`config.mk`:
```
export PLATFORM = asap7
export DESIGN_NAME = mux_escrita_reg_fila
export DESIGN_NICKNAME = d
export VERILOG_FILES = /design/src/rtl/mux_escrita_reg_fila.sv
export SDC_FILE = /design/constraint.sdc
export NUM_CORES = 1
export LEC_CHECK = 0
export BUFFER_PORTS_ARGS = -buffer_cell BUFx3_ASAP7_75t_R
export CORE_MARGIN = 1.5
export CORE_UTILIZATION = 40
export CORNER = BC
export DETAILED_ROUTE_END_ITERATION = 10
export PLACE_DENSITY = 0.57
export SYNTH_ARGS = -nofsm -noshare
export SYNTH_HDL_FRONTEND = slang
export SYNTH_SLANG_ARGS = --single-unit
export TNS_END_PERCENT = 100
```
`constraint.sdc`:
```
# times in ps, capacitances in fF
create_clock -name clk -period 280 [get_ports clk]
set_input_delay 28 -clock clk [delete_from_list [all_inputs] [get_ports clk]]
set_output_delay 28 -clock clk [all_outputs]
set_load 1 [all_outputs]
```
`src/rtl/mux_escrita_reg_fila.sv`:
```
// mux_escrita_reg_fila
// Picks the destination register of an instruction (rt, rd, SP or RA) and
// queues it as a pending register-bank write. Pending writes retire in
// order on commit and drive a registered one-cycle write strobe. Every
// pending destination is compared against two source addresses to flag
// read-after-write hazards.
//
// Ports
//   clk          : clock, rising edge
//   reset        : asynchronous active-high reset, empties the queue
//   seletor      : 00 rt, 01 rd, 10 SP_ADDR, 11 RA_ADDR
//   instr_rt     : instruction rt field
//   instr_rd     : instruction rd field
//   issue_valid  : request to enqueue the selected destination
//   issue_ready  : queue can accept (not full)
//   commit       : retire the oldest pending write
//   rs_check     : first source address tested for hazard
//   rt_check     : second source address tested for hazard
//   hazard       : a nonzero check address matches a pending entry
//   wr_addr      : registered register-bank write address (held when idle)
//   wr_en        : registered one-cycle register-bank write strobe
//   count        : number of pending entries
//   full / empty : queue occupancy flags
//   underflow    : sticky, set by a commit while empty

module mux_escrita_reg_fila #(
  parameter int ADDR_W  = 5,
  parameter int DEPTH   = 4,
  parameter int SP_ADDR = 29,
  parameter int RA_ADDR = 31
) (
  input  logic                     clk,
  input  logic                     reset,
  input  logic [1:0]               seletor,
  input  logic [ADDR_W-1:0]        instr_rt,
  input  logic [ADDR_W-1:0]        instr_rd,
  input  logic                     issue_valid,
  output logic                     issue_ready,
  input  logic                     commit,
  input  logic [ADDR_W-1:0]        rs_check,
  input  logic [ADDR_W-1:0]        rt_check,
  output logic                     hazard,
  output logic [ADDR_W-1:0]        wr_addr,
  output logic                     wr_en,
  output logic [$clog2(DEPTH):0]   count,
  output logic                     full,
  output logic                     empty,
  output logic                     underflow
);

  localparam int PW = $clog2(DEPTH);
  localparam int CW = PW + 1;

  localparam logic [ADDR_W-1:0] SpAddr = ADDR_W'(SP_ADDR);
  localparam logic [ADDR_W-1:0] RaAddr = ADDR_W'(RA_ADDR);

  logic [ADDR_W-1:0] mem_q [DEPTH];
  logic [DEPTH-1:0]  valid_q, valid_d;
  logic [PW-1:0]     head_q, head_d;
  logic [PW-1:0]     tail_q, tail_d;
  logic [CW-1:0]     count_q, count_d;
  logic [ADDR_W-1:0] wr_addr_q, wr_addr_d;
  logic              wr_en_q, wr_en_d;
  logic              underflow_q, underflow_d;

  logic [ADDR_W-1:0] sel_addr;
  logic              accept;
  logic              push;
  logic              pop;

  // Destination select
  always_comb begin
    sel_addr = instr_rt;
    case (seletor)
      2'b00:   sel_addr = instr_rt;
      2'b01:   sel_addr = instr_rd;
      2'b10:   sel_addr = SpAddr;
      default: sel_addr = RaAddr;
    endcase
  end

  assign full        = (count_q == CW'(DEPTH));
  assign empty       = (count_q == '0);
  assign issue_ready = !full;

  // A write to register 0 is accepted but dropped, since r0 is never written.
  // Commit never bypasses an issue in the same cycle: pop only sees old state.
  assign accept = issue_valid && issue_ready;
  assign push   = accept && (sel_addr != '0);
  assign pop    = commit && !empty;

  // Next-state for pointers, occupancy, write port and the sticky flag.
  // Push and pop never hit the same slot: that would need the queue to be
  // both full (push blocked) and empty (pop blocked).
  always_comb begin
    head_d      = head_q;
    tail_d      = tail_q;
    count_d     = count_q;
    valid_d     = valid_q;
    wr_addr_d   = wr_addr_q;
    wr_en_d     = 1'b0;
    underflow_d = underflow_q;

    if (push) begin
      tail_d          = tail_q + PW'(1);
      valid_d[tail_q] = 1'b1;
    end
    if (pop) begin
      head_d          = head_q + PW'(1);
      valid_d[head_q] = 1'b0;
      wr_addr_d       = mem_q[head_q];
      wr_en_d         = 1'b1;
    end
    if (commit && empty) begin
      underflow_d = 1'b1;
    end

    if (push && !pop) begin
      count_d = count_q + CW'(1);
    end else if (pop && !push) begin
      count_d = count_q - CW'(1);
    end
  end

  always_ff @(posedge clk or posedge reset) begin
    if (reset) begin
      head_q      <= '0;
      tail_q      <= '0;
      count_q     <= '0;
      valid_q     <= '0;
      wr_addr_q   <= '0;
      wr_en_q     <= 1'b0;
      underflow_q <= 1'b0;
    end else begin
      head_q      <= head_d;
      tail_q      <= tail_d;
      count_q     <= count_d;
      valid_q     <= valid_d;
      wr_addr_q   <= wr_addr_d;
      wr_en_q     <= wr_en_d;
      underflow_q <= underflow_d;
    end
  end

  // Entry storage needs no reset; valid_q decides which slots are live.
  always_ff @(posedge clk) begin
    if (push) begin
      mem_q[tail_q] <= sel_addr;
    end
  end

  // Hazard: any live entry matching a nonzero source address
  always_comb begin
    hazard = 1'b0;
    for (int i = 0; i < DEPTH; i++) begin
      if (valid_q[i]) begin
        if ((rs_check != '0) && (rs_check == mem_q[i])) hazard = 1'b1;
        if ((rt_check != '0) && (rt_check == mem_q[i])) hazard = 1'b1;
      end
    end
  end

  assign count     = count_q;
  assign wr_addr   = wr_addr_q;
  assign wr_en     = wr_en_q;
  assign underflow = underflow_q;

endmodule
```
`asap7_excerpts/config.mk`:
```
# From asap7/config.mk (excerpt)
# The design's config.mk overrides what is set with ?=.
export DONT_USE_CELLS          = *x1p*_ASAP7* *xp*_ASAP7*
export DONT_USE_CELLS          += SDF* ICG*
export IO_PLACER_H             ?= M4
export IO_PLACER_V             ?= M5
export MIN_ROUTING_LAYER       ?= M2
export MIN_CLK_ROUTING_LAYER   ?= M4
export MAX_ROUTING_LAYER       ?= M7
```
`asap7_excerpts/tech.lef`:
```
# From asap7/lef/asap7_tech_1x_201209.lef (excerpt)
LAYER M1
  TYPE ROUTING ;
  DIRECTION VERTICAL ;
  PITCH 0.036 ;
  WIDTH 0.018 ;
END M1
LAYER M2
  TYPE ROUTING ;
  DIRECTION HORIZONTAL ;
  WIDTH 0.018 ;
  PITCH 0.045 0.036 ;
END M2
LAYER M3
  TYPE ROUTING ;
  DIRECTION VERTICAL ;
  PITCH 0.036 ;
  WIDTH 0.018 ;
END M3
LAYER M4
  TYPE ROUTING ;
  DIRECTION HORIZONTAL ;
  PITCH 0.048 ;
  WIDTH 0.024 ;
END M4
LAYER M5
  TYPE ROUTING ;
  DIRECTION VERTICAL ;
  PITCH 0.048 ;
  WIDTH 0.024 ;
END M5
LAYER M6
  TYPE ROUTING ;
  DIRECTION HORIZONTAL ;
  PITCH 0.064 ;
  WIDTH 0.032 ;
END M6
LAYER M7
  TYPE ROUTING ;
  DIRECTION VERTICAL ;
  PITCH 0.064 ;
  WIDTH 0.032 ;
  TYPE ROUTING ;
  DIRECTION VERTICAL ;
END M7
# From asap7/lef/asap7sc7p5t_28_R_1x_220121a.lef (excerpt)
SITE asap7sc7p5t
  CLASS CORE ;
  SIZE 0.054 BY 0.270 ;
END asap7sc7p5t
```
`asap7_excerpts/setRC.tcl`:
```
# From asap7/setRC.tcl (excerpt)
# kohm/um and fF/um, for estimates until the routed wires are extracted.
set_layer_rc -layer M2 -resistance 4.62311E-02 -capacitance 1.84542E-01
set_layer_rc -layer M3 -resistance 3.63251E-02 -capacitance 1.53955E-01
set_layer_rc -layer M4 -resistance 2.03083E-02 -capacitance 1.89434E-01
set_layer_rc -layer M5 -resistance 1.93005E-02 -capacitance 1.71593E-01
set_layer_rc -layer M6 -resistance 1.18619E-02 -capacitance 1.76146E-01
set_layer_rc -layer M7 -resistance 1.25311E-02 -capacitance 1.47030E-01
set_wire_rc -signal -resistance 3.23151E-02 -capacitance 1.73323E-01
set_wire_rc -clock -resistance 5.13971E-02 -capacitance 1.44549E-01
```
`asap7_excerpts/cells.lib`:
```
/* Excerpt of the cell library that the flow read, with its values unchanged. Cells: for some kinds
   of gate, the type with the most total area after synthesis of the first run. Some cells of the
   worst setup path after layout of the first run are included. Delay tables are given for some arcs
   of that path. Units and nominal conditions, the same in each file, are given once. Everything
   else is left out. */
/* asap7/lib/NLDM/asap7sc7p5t_AO_RVT_FF_nldm_211120.lib.gz */
library (asap7sc7p5t_AO_RVT_FF_nldm_211120) {
  delay_model : table_lookup;
  capacitive_load_unit (1,ff);
  leakage_power_unit : "1pW";
  time_unit : "1ps";
  voltage_unit : "1V";
  input_threshold_pct_fall : 50;
  input_threshold_pct_rise : 50;
  nom_temperature : 0;
  nom_voltage : 0.77;
  output_threshold_pct_fall : 50;
  output_threshold_pct_rise : 50;
  slew_lower_threshold_pct_fall : 10;
  slew_lower_threshold_pct_rise : 10;
  slew_upper_threshold_pct_fall : 90;
  slew_upper_threshold_pct_rise : 90;
  operating_conditions (PVT_0P77V_0C) {
    process : 1;
    temperature : 0;
    voltage : 0.77;
  }
  cell (AOI21x1_ASAP7_75t_R) {
    area : 0.11664;
    leakage_power () {
      value : 80.7926;
    }
    pin (Y) {
      direction : output;
      function : "(!A1 * !B) + (!A2 * !B)";
      max_capacitance : 23.04;
    }
    pin (A1) {
      direction : input;
      capacitance : 1.23979;
    }
    pin (A2) {
      direction : input;
      capacitance : 1.08977;
    }
    pin (B) {
      direction : input;
      capacitance : 1.24162;
    }
  }
}
/* asap7/lib/NLDM/asap7sc7p5t_SIMPLE_RVT_FF_nldm_211120.lib.gz */
library (asap7sc7p5t_SIMPLE_RVT_FF_nldm_250407) {
  lu_table_template (delay_template_7x7) {
    variable_1 : input_net_transition;
    variable_2 : total_output_net_capacitance;
  }
  cell (AND4x1_ASAP7_75t_R) {
    area : 0.10206;
    pin (Y) {
      direction : output;
      function : "(A * B * C * D)";
      max_capacitance : 46.08;
      timing () {
        related_pin : "D";
        timing_sense : positive_unate;
        timing_type : combinational;
        cell_rise (delay_template_7x7) {
          index_1 ("5, 10, 20, 40, 80, 160, 320");
          index_2 ("0.72, 1.44, 2.88, 5.76, 11.52, 23.04, 46.08");
          values ( \
            "21.5407, 24.4278, 29.2699, 37.665, 53.196, 83.5155, 143.911", \
            "22.1376, 25.022, 29.858, 38.2563, 53.791, 84.1086, 144.489", \
            "23.1777, 26.0617, 30.894, 39.2961, 54.8279, 85.1505, 145.556", \
            "24.6138, 27.5692, 32.4811, 40.9674, 56.5559, 86.8762, 147.269", \
            "26.7493, 29.7651, 34.758, 43.3363, 59.0565, 89.5232, 149.919", \
            "29.9204, 33.1069, 38.3001, 47.0652, 62.9146, 93.4259, 153.977", \
            "34.1975, 37.717, 43.3561, 52.6223, 68.9572, 99.7136, 160.329" \
          );
        }
      }
    }
    pin (A) {
      direction : input;
      capacitance : 0.65759;
    }
    pin (B) {
      direction : input;
      capacitance : 0.613859;
    }
    pin (C) {
      direction : input;
      capacitance : 0.612111;
    }
    pin (D) {
      direction : input;
      capacitance : 0.630056;
    }
  }
  cell (XOR2x2_ASAP7_75t_R) {
    area : 0.16038;
    cell_leakage_power : 157.72;
    leakage_power () {
      value : 157.72;
    }
    pin (Y) {
      direction : output;
      function : "(A * !B) + (!A * B)";
      max_capacitance : 92.16;
    }
    pin (A) {
      direction : input;
      capacitance : 0.995826;
    }
    pin (B) {
      direction : input;
      capacitance : 1.08174;
    }
  }
}
/* asap7/lib/NLDM/asap7sc7p5t_SEQ_RVT_FF_nldm_220123.lib */
library (asap7sc7p5t_SEQ_RVT_FF_nldm_220123) {
  lu_table_template (delay_template_7x7) {
    variable_1 : input_net_transition;
    variable_2 : total_output_net_capacitance;
  }
  cell (DFFASRHQNx1_ASAP7_75t_R) {
    area : 0.37908;
    leakage_power () {
      value : 190.671;
    }
    pin (QN) {
      direction : output;
      function : "IQN";
      max_capacitance : 46.08;
    }
    pin (CLK) {
      direction : input;
      capacitance : 0.503152;
    }
    pin (D) {
      direction : input;
      capacitance : 0.623429;
    }
    pin (RESETN) {
      direction : input;
      capacitance : 0.802909;
    }
    pin (SETN) {
      direction : input;
      capacitance : 1.16446;
    }
    ff (IQN,IQNN) {
      clear : "!SETN";
      clocked_on : "CLK";
      next_state : "!D";
      preset : "!RESETN";
    }
  }
  cell (DFFHQNx1_ASAP7_75t_R) {
    area : 0.2916;
    pin (QN) {
      direction : output;
      function : "IQN";
      max_capacitance : 46.08;
      timing () {
        related_pin : "CLK";
        timing_sense : non_unate;
        timing_type : rising_edge;
        cell_rise (delay_template_7x7) {
          index_1 ("5, 10, 20, 40, 80, 160, 320");
          index_2 ("0.72, 1.44, 2.88, 5.76, 11.52, 23.04, 46.08");
          values ( \
            "33.7549, 37.0862, 42.5329, 51.6495, 67.6078, 98.0141, 158.312", \
            "35.3278, 38.6193, 44.0722, 53.2093, 69.1807, 99.5755, 159.863", \
            "37.8917, 41.225, 46.6707, 55.7888, 71.7458, 102.15, 162.447", \
            "41.5975, 44.9369, 50.3807, 59.4977, 75.4545, 105.863, 166.15", \
            "46.4214, 49.7606, 55.2055, 64.3239, 80.2705, 110.691, 170.977", \
            "52.6827, 56.0193, 61.4665, 70.5944, 86.5556, 116.977, 177.287", \
            "60.1412, 63.481, 68.9239, 78.0464, 94.0076, 124.42, 184.711" \
          );
        }
      }
    }
    pin (CLK) {
      direction : input;
      capacitance : 0.52201;
    }
    pin (D) {
      direction : input;
      capacitance : 0.62135;
    }
    ff (IQN,IQNN) {
      clocked_on : "CLK";
      next_state : "!D";
    }
  }
}
```
**The excerpt's cells in the synthesized netlist of the first run**

Cells by type:

| library cell | number | total area (sq um) |
|---|---|---|
| DFFASRHQNx1 | 18 | 6.823 |
| XOR2x2 | 40 | 6.415 |
| DFFHQNx1 | 20 | 5.832 |
| AOI21x1 | 18 | 2.100 |
| AND4x1 | 8 | 0.816 |
| types not in the excerpt (25) | 170 | 15.557 |
| all cells | 274 | 37.544 |

**Worst setup path after layout of the first run, arc by arc**

Extracted parasitics: loads include the wires, and delays are computed at the effective capacitance, not at the whole load.

- Kind: register to output
- Launch clock arrival: 38.4 ps

Arcs:

| library cell | pins | edge in and out | input wire delay (ps) | input slew (ps) | output load (fF) | arc delay (ps) |
|---|---|---|---|---|---|---|
| DFFHQNx1 | CLK to QN | rise to rise | 0.0 | 25.2 | 5.58 | 55.9 |
| XOR2x2 | A to Y | rise to rise | 0.7 | 42.2 | 0.71 | 30.4 |
| AND4x1 | D to Y | rise to rise | 0.1 | 7.2 | 0.82 | 22.2 |
| AND3x1 | C to Y | rise to rise | 0.1 | 11.0 | 0.84 | 18.3 |
| OA21x2 | A1 to Y | rise to rise | 0.1 | 9.6 | 1.34 | 16.9 |
| OR4x1 | D to Y | rise to rise | 0.2 | 8.4 | 0.84 | 12.6 |
| BUFx3 | A to Y | rise to rise | 0.1 | 7.8 | 1.14 | 12.1 |

- Arrival: 208.1 ps
- Data required time: 252.0 ps
- Setup slack: 43.9 ps

==> out/results.txt, run 1 <==
I/O pins: 40
Syn Std Cell Area: 37.5 um^2
Fin util: 0.480
Slew @ Worst Pin: 116 ps
Crit start category: flip-flop
M3 routed WL: 350 um
Switching Fraction: 0.356
Hold Buf Count CTS: 0
Max clock buf depth: 2
Max Cap Viol: 0
Crit-path cells: XOR2x2 > AND4x1 > AND3x1 > OA21x2 > OR4x1 > BUFx3
FMAX: 4.23 GHz
Initial DRC Count: 67
Placement Cell Area: 43.0 um^2
GPL Wtd Cong: 0.543
Final min period: 236 ps
Most common cell after layout, fill and taps aside: BUFx3
Die Span X: 12.7 um
Area grow syn2layout: 16.8%
Tcrit/Tclk final: 0.843
Worst-Skew Late Latency: 38 ps
Die Span Y: 12.7 um
Syn avg cell area: 0.137 um^2
Site Rows: 35
Share of the yosys chip area belonging to registers: 0.337
Comb pwr share: 0.500
Final Instance Area: 43.8 um^2
Cells after Synth: 274
DP Worst Slack: 48.2 ps
Slowest stage delay, CP: 56 ps
TritonCTS clock tree: built
Clock share of power: 0.103
Placed Cells: 393
Crit path required time: 252 ps
First-pass GRT wire length: 1200 um
Ys flop type: DFFHQNx1
M2 Wirelength: 334 um
H-tree depth: 2
Grt total ovfl: 0
PnR worst setup slack: 43.9 ps
FF/Latch Area: 12.7 um^2
RSZ-0062 raised after global routing: false
Inserted Diodes: 0
Vias: 2484
Core area: 91.3 um^2
Critical path fanouts, max: 4
Reg clk slew, reported paths: 26 ps
Final HPWL DP: 613 um
Worst slew margin: 0.638
1st-pass router iterations: 2
Drc violations: 0
Post-CTS Resized: 0
Sequential Power Share: 0.397
Internal Pwr Total: 0.832 mW
M4 routed WL: 36 um
Hold Slack: 1.82 ps
Overall routing resource usage: 0.0581
Final nets: 357
Die ar.: 161 um^2
Initial Util: 0.411
Tot Pwr: 1.29 mW
Clock sink count: 38
Number of buffers and inverters on the critical path: 1
CP delay by family, top: flip-flops
Post-CTS Setup Inserts: 0
Largest net degree at the start of global routing: 19
Vias per cell: 6.19
Post-Route WL: 751 um
PD cells: 29500 nW/um^2
Ys async rst share: 0.474
Multi-input logic area: 22.4 um^2
Antenna Violating Nets Remaining: 0
Synth unique cells: 30
Pins over their slew limit: 0
CP Class: reg -> out
Fin cells: 401
Synth Register Bits: 38
Switching pwr: 0.459 mW
Max Clock Skew: 2.96 ps
Outcome: complete, no violations
Most frequent cells in the layout: 41 x BUFx3, 40 x XOR2x2, 34 x INVx1
Hold Crit Class: in -> reg
Worst VDD drop: 7.39 mV
IO buf count: 39
CP arrival: 208 ps
Vias in the first global route: 2311
CTS Root Cell: BUFx2
Final hold vios: 0
Synth Warn #: 1
CTS buffer count: 5
DR WL/cell: 1.87 um
Worst setup EP type: output pin
Fillcell total: 519
Fraction of layout cells with a size suffix above 1: 0.450
Slowest stage cell, crit path: DFFHQNx1
Final TNS setup: 0 ps
Setup violators final: 0
Leakage: 27.6 nW
==> layer usage <==
layer	part of all wire	up-vias	track usage
M1	-	1000	-
M2	0.44	1364	0.141
M3	0.47	91	0.108
M4	0.048	29	0.0137
M5	0.041	0	0.0209
M6	0	0	0
M7	0	-	0
==> registers in the layout, indices dropped and copies added, names as in the netlist <==
| register | count |
|---|---|
| count | 3 |
| head_q | 2 |
| mem_q | 20 |
| tail_q | 2 |
| underflow | 1 |
| valid_q | 4 |
| wr_addr | 5 |
| wr_en | 1 |
==> worst paths after layout <==
check / from / end / slack, ps / cells after the start
max: mem_q[0][1] / hazard / 44 / 6
min in group asynchronous: reset / head_q[0] / 12 / 2
min: commit / underflow / 2 / 2
max in group asynchronous: reset / valid_q[2] / 248 / 2
min reg2reg: wr_addr[0] / wr_addr[0] / 40 / 1
max reg2reg: count[1] / count[2] / 44 / 8
==> Yosys cell counts (4+ instances only) <==
cell type,instances,share of area
XOR2x2,40,0.17
INVx1,34,0.040
NAND2x1,22,0.051
DFFHQNx1,20,0.16
AND3x1,19,0.044
AOI21x1,18,0.056
DFFASRHQNx1,18,0.18
AND2x2,14,0.033
OA21x2,14,0.038
OA211x2,13,0.040
AO21x1,9,0.021
AND4x1,8,0.022
XNOR2x2,6,0.026
BUFx2,5,0.0097
NOR2x1,4,0.0093
OR2x2,4,0.0093
==> worst reg2reg max path, delay by kind of cell (launching register included) <==
kind            cells  stage delay (ps)
flops               1               60
compound gates      1               13
fa+ha+maj           1               21
simple gates        5              110
xor+xnor            1               21
==> logic make-up (layout without fill, tap and decap cells) <==
group | Yosys count | after routing | synth area share
XOR/XNOR | 46 | 46 | 0.197
other | 1 | 18 | 0.00117
flip-flops | 38 | 38 | 0.337
AO/OA/AOI/OAI | 62 | 62 | 0.195
buffers and inverters | 45 | 85 | 0.0664
adder cells (fa/ha/maj) | 1 | 1 | 0.00544
AND/OR/NAND/NOR | 81 | 81 | 0.198
==> cell type report <==
cell class,count,area share
clock buffers,8,0.0186
repair buffers,41,0.0818
tie cells,18,0.0180
inverters,36,0.0366
flip-flops and latches,38,0.289
well taps,70,0.0466
multi-input cells,190,0.510
==> power by group through the flow <==
stage | registers (mW) | logic (mW) | clock network, mW
after floorplan | 0.472 | 0.581 | 0
after global placement | 0.523 | 0.647 | 0
after detailed placement | 0.524 | 0.649 | 0
after CTS | 0.515 | 0.650 | 0.133
after global routing | 0.523 | 0.677 | 0.139
final | 0.512 | 0.646 | 0.133
Note: power is estimated with default switching activity, not from simulation.
==> inputs of run 2 (changes only) <==
clock period = 240 ps   (was 280 ps; I/O delays follow)
==> out/results.txt, run 2 (synthesis results as in run 1) <==
Fraction of layout cells with a size suffix above 1: 0.464
Antenna Violating Nets Remaining: 0
Die ar.: 161 um^2
Vias in the first global route: 2373
Overall routing resource usage: 0.0580
Worst VDD drop: 6.85 mV
IO buf count: 39
Vias per cell: 6.27
Most frequent cells in the layout: 45 x BUFx3, 40 x XOR2x2, 34 x INVx1
Final nets: 362
CTS Root Cell: BUFx2
Outcome: complete, no violations
Final TNS setup: 0 ps
Post-CTS Setup Inserts: 0
Largest reg by FF count: mem_q
H-tree depth: 2
FF/Latch Area: 12.7 um^2
Clock sink count: 38
Fin cells: 406
Pins over their slew limit: 0
Initial Util: 0.411
FF-to-FF Start: count[0]
DR WL/cell: 1.90 um
Core area: 91.3 um^2
CP Class: reg -> out
Die Span Y: 12.7 um
Reg-to-reg setup timing slack: 28 ps
Worst-Skew Late Latency: 41 ps
TritonCTS clock tree: built
Max clock buf depth: 2
Placed Cells: 397
Reg clk slew, reported paths: 31 ps
Crit start category: flip-flop
Tot Pwr: 1.50 mW
CP startpoint: mem_q[3][3]
CP endpoint: hazard
Reg-to-reg critical path endpoint: valid_q[2]
Drc violations: 0
Worst slew margin: 0.650
Site Rows: 35
Multi-input logic area: 22.4 um^2
Inserted Diodes: 0
Worst setup EP type: output pin
I/O pins: 40
Initial DRC Count: 54
CP arrival: 208 ps
1st-pass router iterations: 4
Critical path fanouts, max: 4
Max reg flops: 20
Slew @ Worst Pin: 112 ps
PD cells: 34000 nW/um^2
Leakage: 27.8 nW
Tcrit/Tclk final: 0.968
FMAX: 4.30 GHz
First-pass GRT wire length: 1200 um
Most common cell after layout, fill and taps aside: BUFx3
Fillcell total: 491
Fin util: 0.483
Hold Crit Class: in -> async
Grt total ovfl: 0
Post-Route WL: 770 um
Final hold vios: 0
CTS buffer count: 5
Largest net degree at the start of global routing: 19
Hold Slack: 3.59 ps
Setup violators final: 0
Final min period: 232 ps
Area grow syn2layout: 17.4%
RSZ-0062 raised after global routing: false
Vias: 2544
FF-to-FF path depth: 6
GPL Wtd Cong: 0.558
Max Clock Skew: 4.35 ps
Final HPWL DP: 633 um
Die Span X: 12.7 um
Max Cap Viol: 0
Crit path required time: 216 ps
[run 2: metal layers]
| layer | vias up | wire [um] | part of all wire | track usage |
|---|---|---|---|---|
| M3 | 112 | 363 | 0.47 | 0.114 |
| M1 | 1010 | - | - | - |
| M2 | 1394 | 336 | 0.44 | 0.135 |
| M7 | - | 0 | 0 | 0 |
| M5 | 0 | 26 | 0.034 | 0.0176 |
| M4 | 28 | 43 | 0.056 | 0.0154 |
| M6 | 0 | 0 | 0 | 0 |
[run 2: worst min-delay path by stage]
stage,end,slack (ps),depth (start not counted),from
5_1_grt,underflow,6,3,commit
6_report,head_q[0],4,2,reset
3_5_place_dp,wr_addr[4],40,1,wr_addr[4]
3_3_place_gp,wr_addr[3],39,1,wr_addr[3]
4_1_cts,wr_en,4,2,reset
2_1_floorplan,underflow,27,1,commit
[run 2: power by group]
group / internal [mW] / switching, mW
logic: 0.478 / 0.308
clock network: 0.0368 / 0.0901
registers: 0.429 / 0.156
[run 2: cell type report]
type | count | area share
flip-flops and latches | 38 | 0.288
clock buffers | 5 | 0.00827
well taps | 70 | 0.0463
repair buffers | 46 | 0.0909
multi-input cells | 190 | 0.507
inverters | 36 | 0.0364
tie cells | 18 | 0.0179
clock inverters | 3 | 0.00562
[run 2: metrics by stage]
| step | setup WS, ps | instance area [um^2] |
|---|---|---|
| detailed placement | 25.1 | 43.4 |
| CTS | 5.11 | 44.1 |
| global route | 0.146 | 44.1 |
| finish | 7.70 | 44.1 |
| floorplan | -7.53 | 38.4 |
| global placement | 27.4 | 43.4 |
[run 2: repair_timing]
item / in CTS / in global routing
hold buffers: 1 / 0
gates resized for setup: 0 / 2
endpoints found under the setup margin: 0 / 1
hold endpoints to repair: 1 / 0
[run 2: worst max-delay path: stages (launching register included)]
cell and delay [ps]:
DFFHQNx1 56, XOR2x2 30, AND4x1 23, AND3x1 19, OA21x2 16, OR4x1 12, BUFx3 12
==> inputs of run 3 (changes only) <==
CORE_ASPECT_RATIO = 0.8   (was not set)
==> out/results.txt, run 3 (synthesis results as in run 1) <==
Vias per cell: 6.34
Die ar.: 161 um^2
First-pass GRT wire length: 1230 um
H-tree depth: 2
CP Class: reg -> out
Most common cell after layout, fill and taps aside: BUFx3
DR WL/cell: 1.99 um
CP startpoint: mem_q[0][4]
Initial DRC Count: 55
CTS Root Cell: BUFx4
CTS buffer count: 5
Max Cap Viol: 0
Final nets: 363
Fraction of layout cells with a size suffix above 1: 0.472
Crit path required time: 216 ps
Hold Crit Class: in -> async
Die Span X: 13.8 um
Vias: 2531
Final min period: 236 ps
1st-pass router iterations: 3
Drc violations: 0
Worst setup EP type: output pin
IO buf count: 39
FMAX: 4.24 GHz
Comb pwr share: 0.507
Tcrit/Tclk final: 0.983
Critical path fanouts, max: 4
Pins over their slew limit: 0
Reg-to-reg setup timing slack: 27 ps
Die Span Y: 11.7 um
Fin util: 0.490
Vias in the first global route: 2358
TritonCTS clock tree: built
Area grow syn2layout: 17.9%
RSZ-0062 raised after global routing: false
PD cells: 34800 nW/um^2
Max Clock Skew: 2.07 ps
Reg clk slew, reported paths: 18 ps
Final HPWL DP: 632 um
Worst-Skew Late Latency: 42 ps
Most frequent cells in the layout: 45 x BUFx3, 40 x XOR2x2, 34 x INVx1
Setup violators final: 0
Largest reg by FF count: mem_q
Antenna Violating Nets Remaining: 0
Clock share of power: 0.104
Clock sink count: 38
Switching pwr: 0.551 mW
I/O pins: 40
Max clock buf depth: 2
CP endpoint: hazard
Inserted Diodes: 0
Crit start category: flip-flop
Worst slew margin: 0.649
Post-Route WL: 793 um
Grt total ovfl: 0
Initial Util: 0.415
Fin cells: 399
Leakage: 28.2 nW
FF-to-FF Start: count[0]
Max reg flops: 20
Sequential Power Share: 0.389
Slew @ Worst Pin: 112 ps
GPL Wtd Cong: 0.556
Largest net degree at the start of global routing: 19
Final hold vios: 0
Worst VDD drop: 12.4 mV
Reg-to-reg critical path endpoint: valid_q[2]
Fillcell total: 484
Switching Fraction: 0.358
Internal Pwr Total: 0.988 mW
Site Rows: 31
Overall routing resource usage: 0.0604
Outcome: complete, no violations
CP arrival: 212 ps
Placed Cells: 390
Core area: 90.4 um^2
FF-to-FF path depth: 6
Post-CTS Setup Inserts: 0
==> run 3: worst max-delay path, cell delays in order (launching register included) <==
cell,delay [ps]
DFFHQNx2,55
XOR2x2,28
AND4x1,21
AND3x1,22
OA21x2,17
OR4x1,12
BUFx3,12
==> run 3: how the worst min path moves through the flow <==
stage / cells after the start / slack, ps / to / start
2_1_floorplan: 1 / 27 / underflow / commit
3_3_place_gp: 1 / 39 / wr_addr[3] / wr_addr[3]
3_5_place_dp: 1 / 40 / wr_addr[4] / wr_addr[4]
4_1_cts: 2 / 7 / underflow / reset
5_1_grt: 3 / 7 / underflow / commit
6_report: 2 / 5 / underflow / reset
==> run 3: timing repair <==
action / CTS / global route
resized for setup: 0 / 4
hold endpoints to repair: 1 / 0
setup endpoints to repair: 0 / 1
hold buffers: 1 / 0
==> run 3: cell type report <==
| class | instances | area (um^2) | share of cell area |
|---|---|---|---|
| Clock buffer | 6 | 0.685 | 0.0155 |
| Clock inverter | 2 | 0.146 | 0.00329 |
| Inverter | 36 | 1.60 | 0.0362 |
| Multi-Input combinational cell | 190 | 22.4 | 0.505 |
| Sequential cell | 38 | 12.7 | 0.287 |
| Tap cell | 62 | 1.81 | 0.0409 |
| Tie cell | 18 | 0.787 | 0.0178 |
| Timing Repair Buffer | 47 | 4.16 | 0.0939 |
==> run 3: power by group through the flow <==
stage / combinational, mW / clock [mW] / sequential (mW)
6_report: 0.780 / 0.160 / 0.599
2_1_floorplan: 0.680 / 0 / 0.550
5_1_grt: 0.818 / 0.167 / 0.610
3_3_place_gp: 0.780 / 0 / 0.605
3_5_place_dp: 0.785 / 0 / 0.606
4_1_cts: 0.786 / 0.160 / 0.597
==> run 3: through the flow <==
| step | setup slack, ps | power [mW] | instance area (um^2) | setup TNS [ps] | hold WS, ps |
|---|---|---|---|---|---|
| floorplan | -7.53 | 1.23 | 38.4 | -7.53 | 26.9 |
| global placement | 27.8 | 1.39 | 43.3 | 0 | 39.4 |
| detailed placement | 24.1 | 1.39 | 43.3 | 0 | 39.8 |
| CTS | 2.86 | 1.54 | 44.2 | 0 | 7.10 |
| global route | 0.267 | 1.59 | 44.3 | 0 | 6.75 |
| finish | 4.18 | 1.54 | 44.3 | 0 | 4.69 |
==> run 3: per-layer routing <==
metal	track usage	up-vias	wire length, um
M7	0	-	0
M6	0	0	0
M5	0.0142	0	26
M4	0.0187	29	46
M3	0.107	99	341
M2	0.155	1391	378
M1	-	1012	-
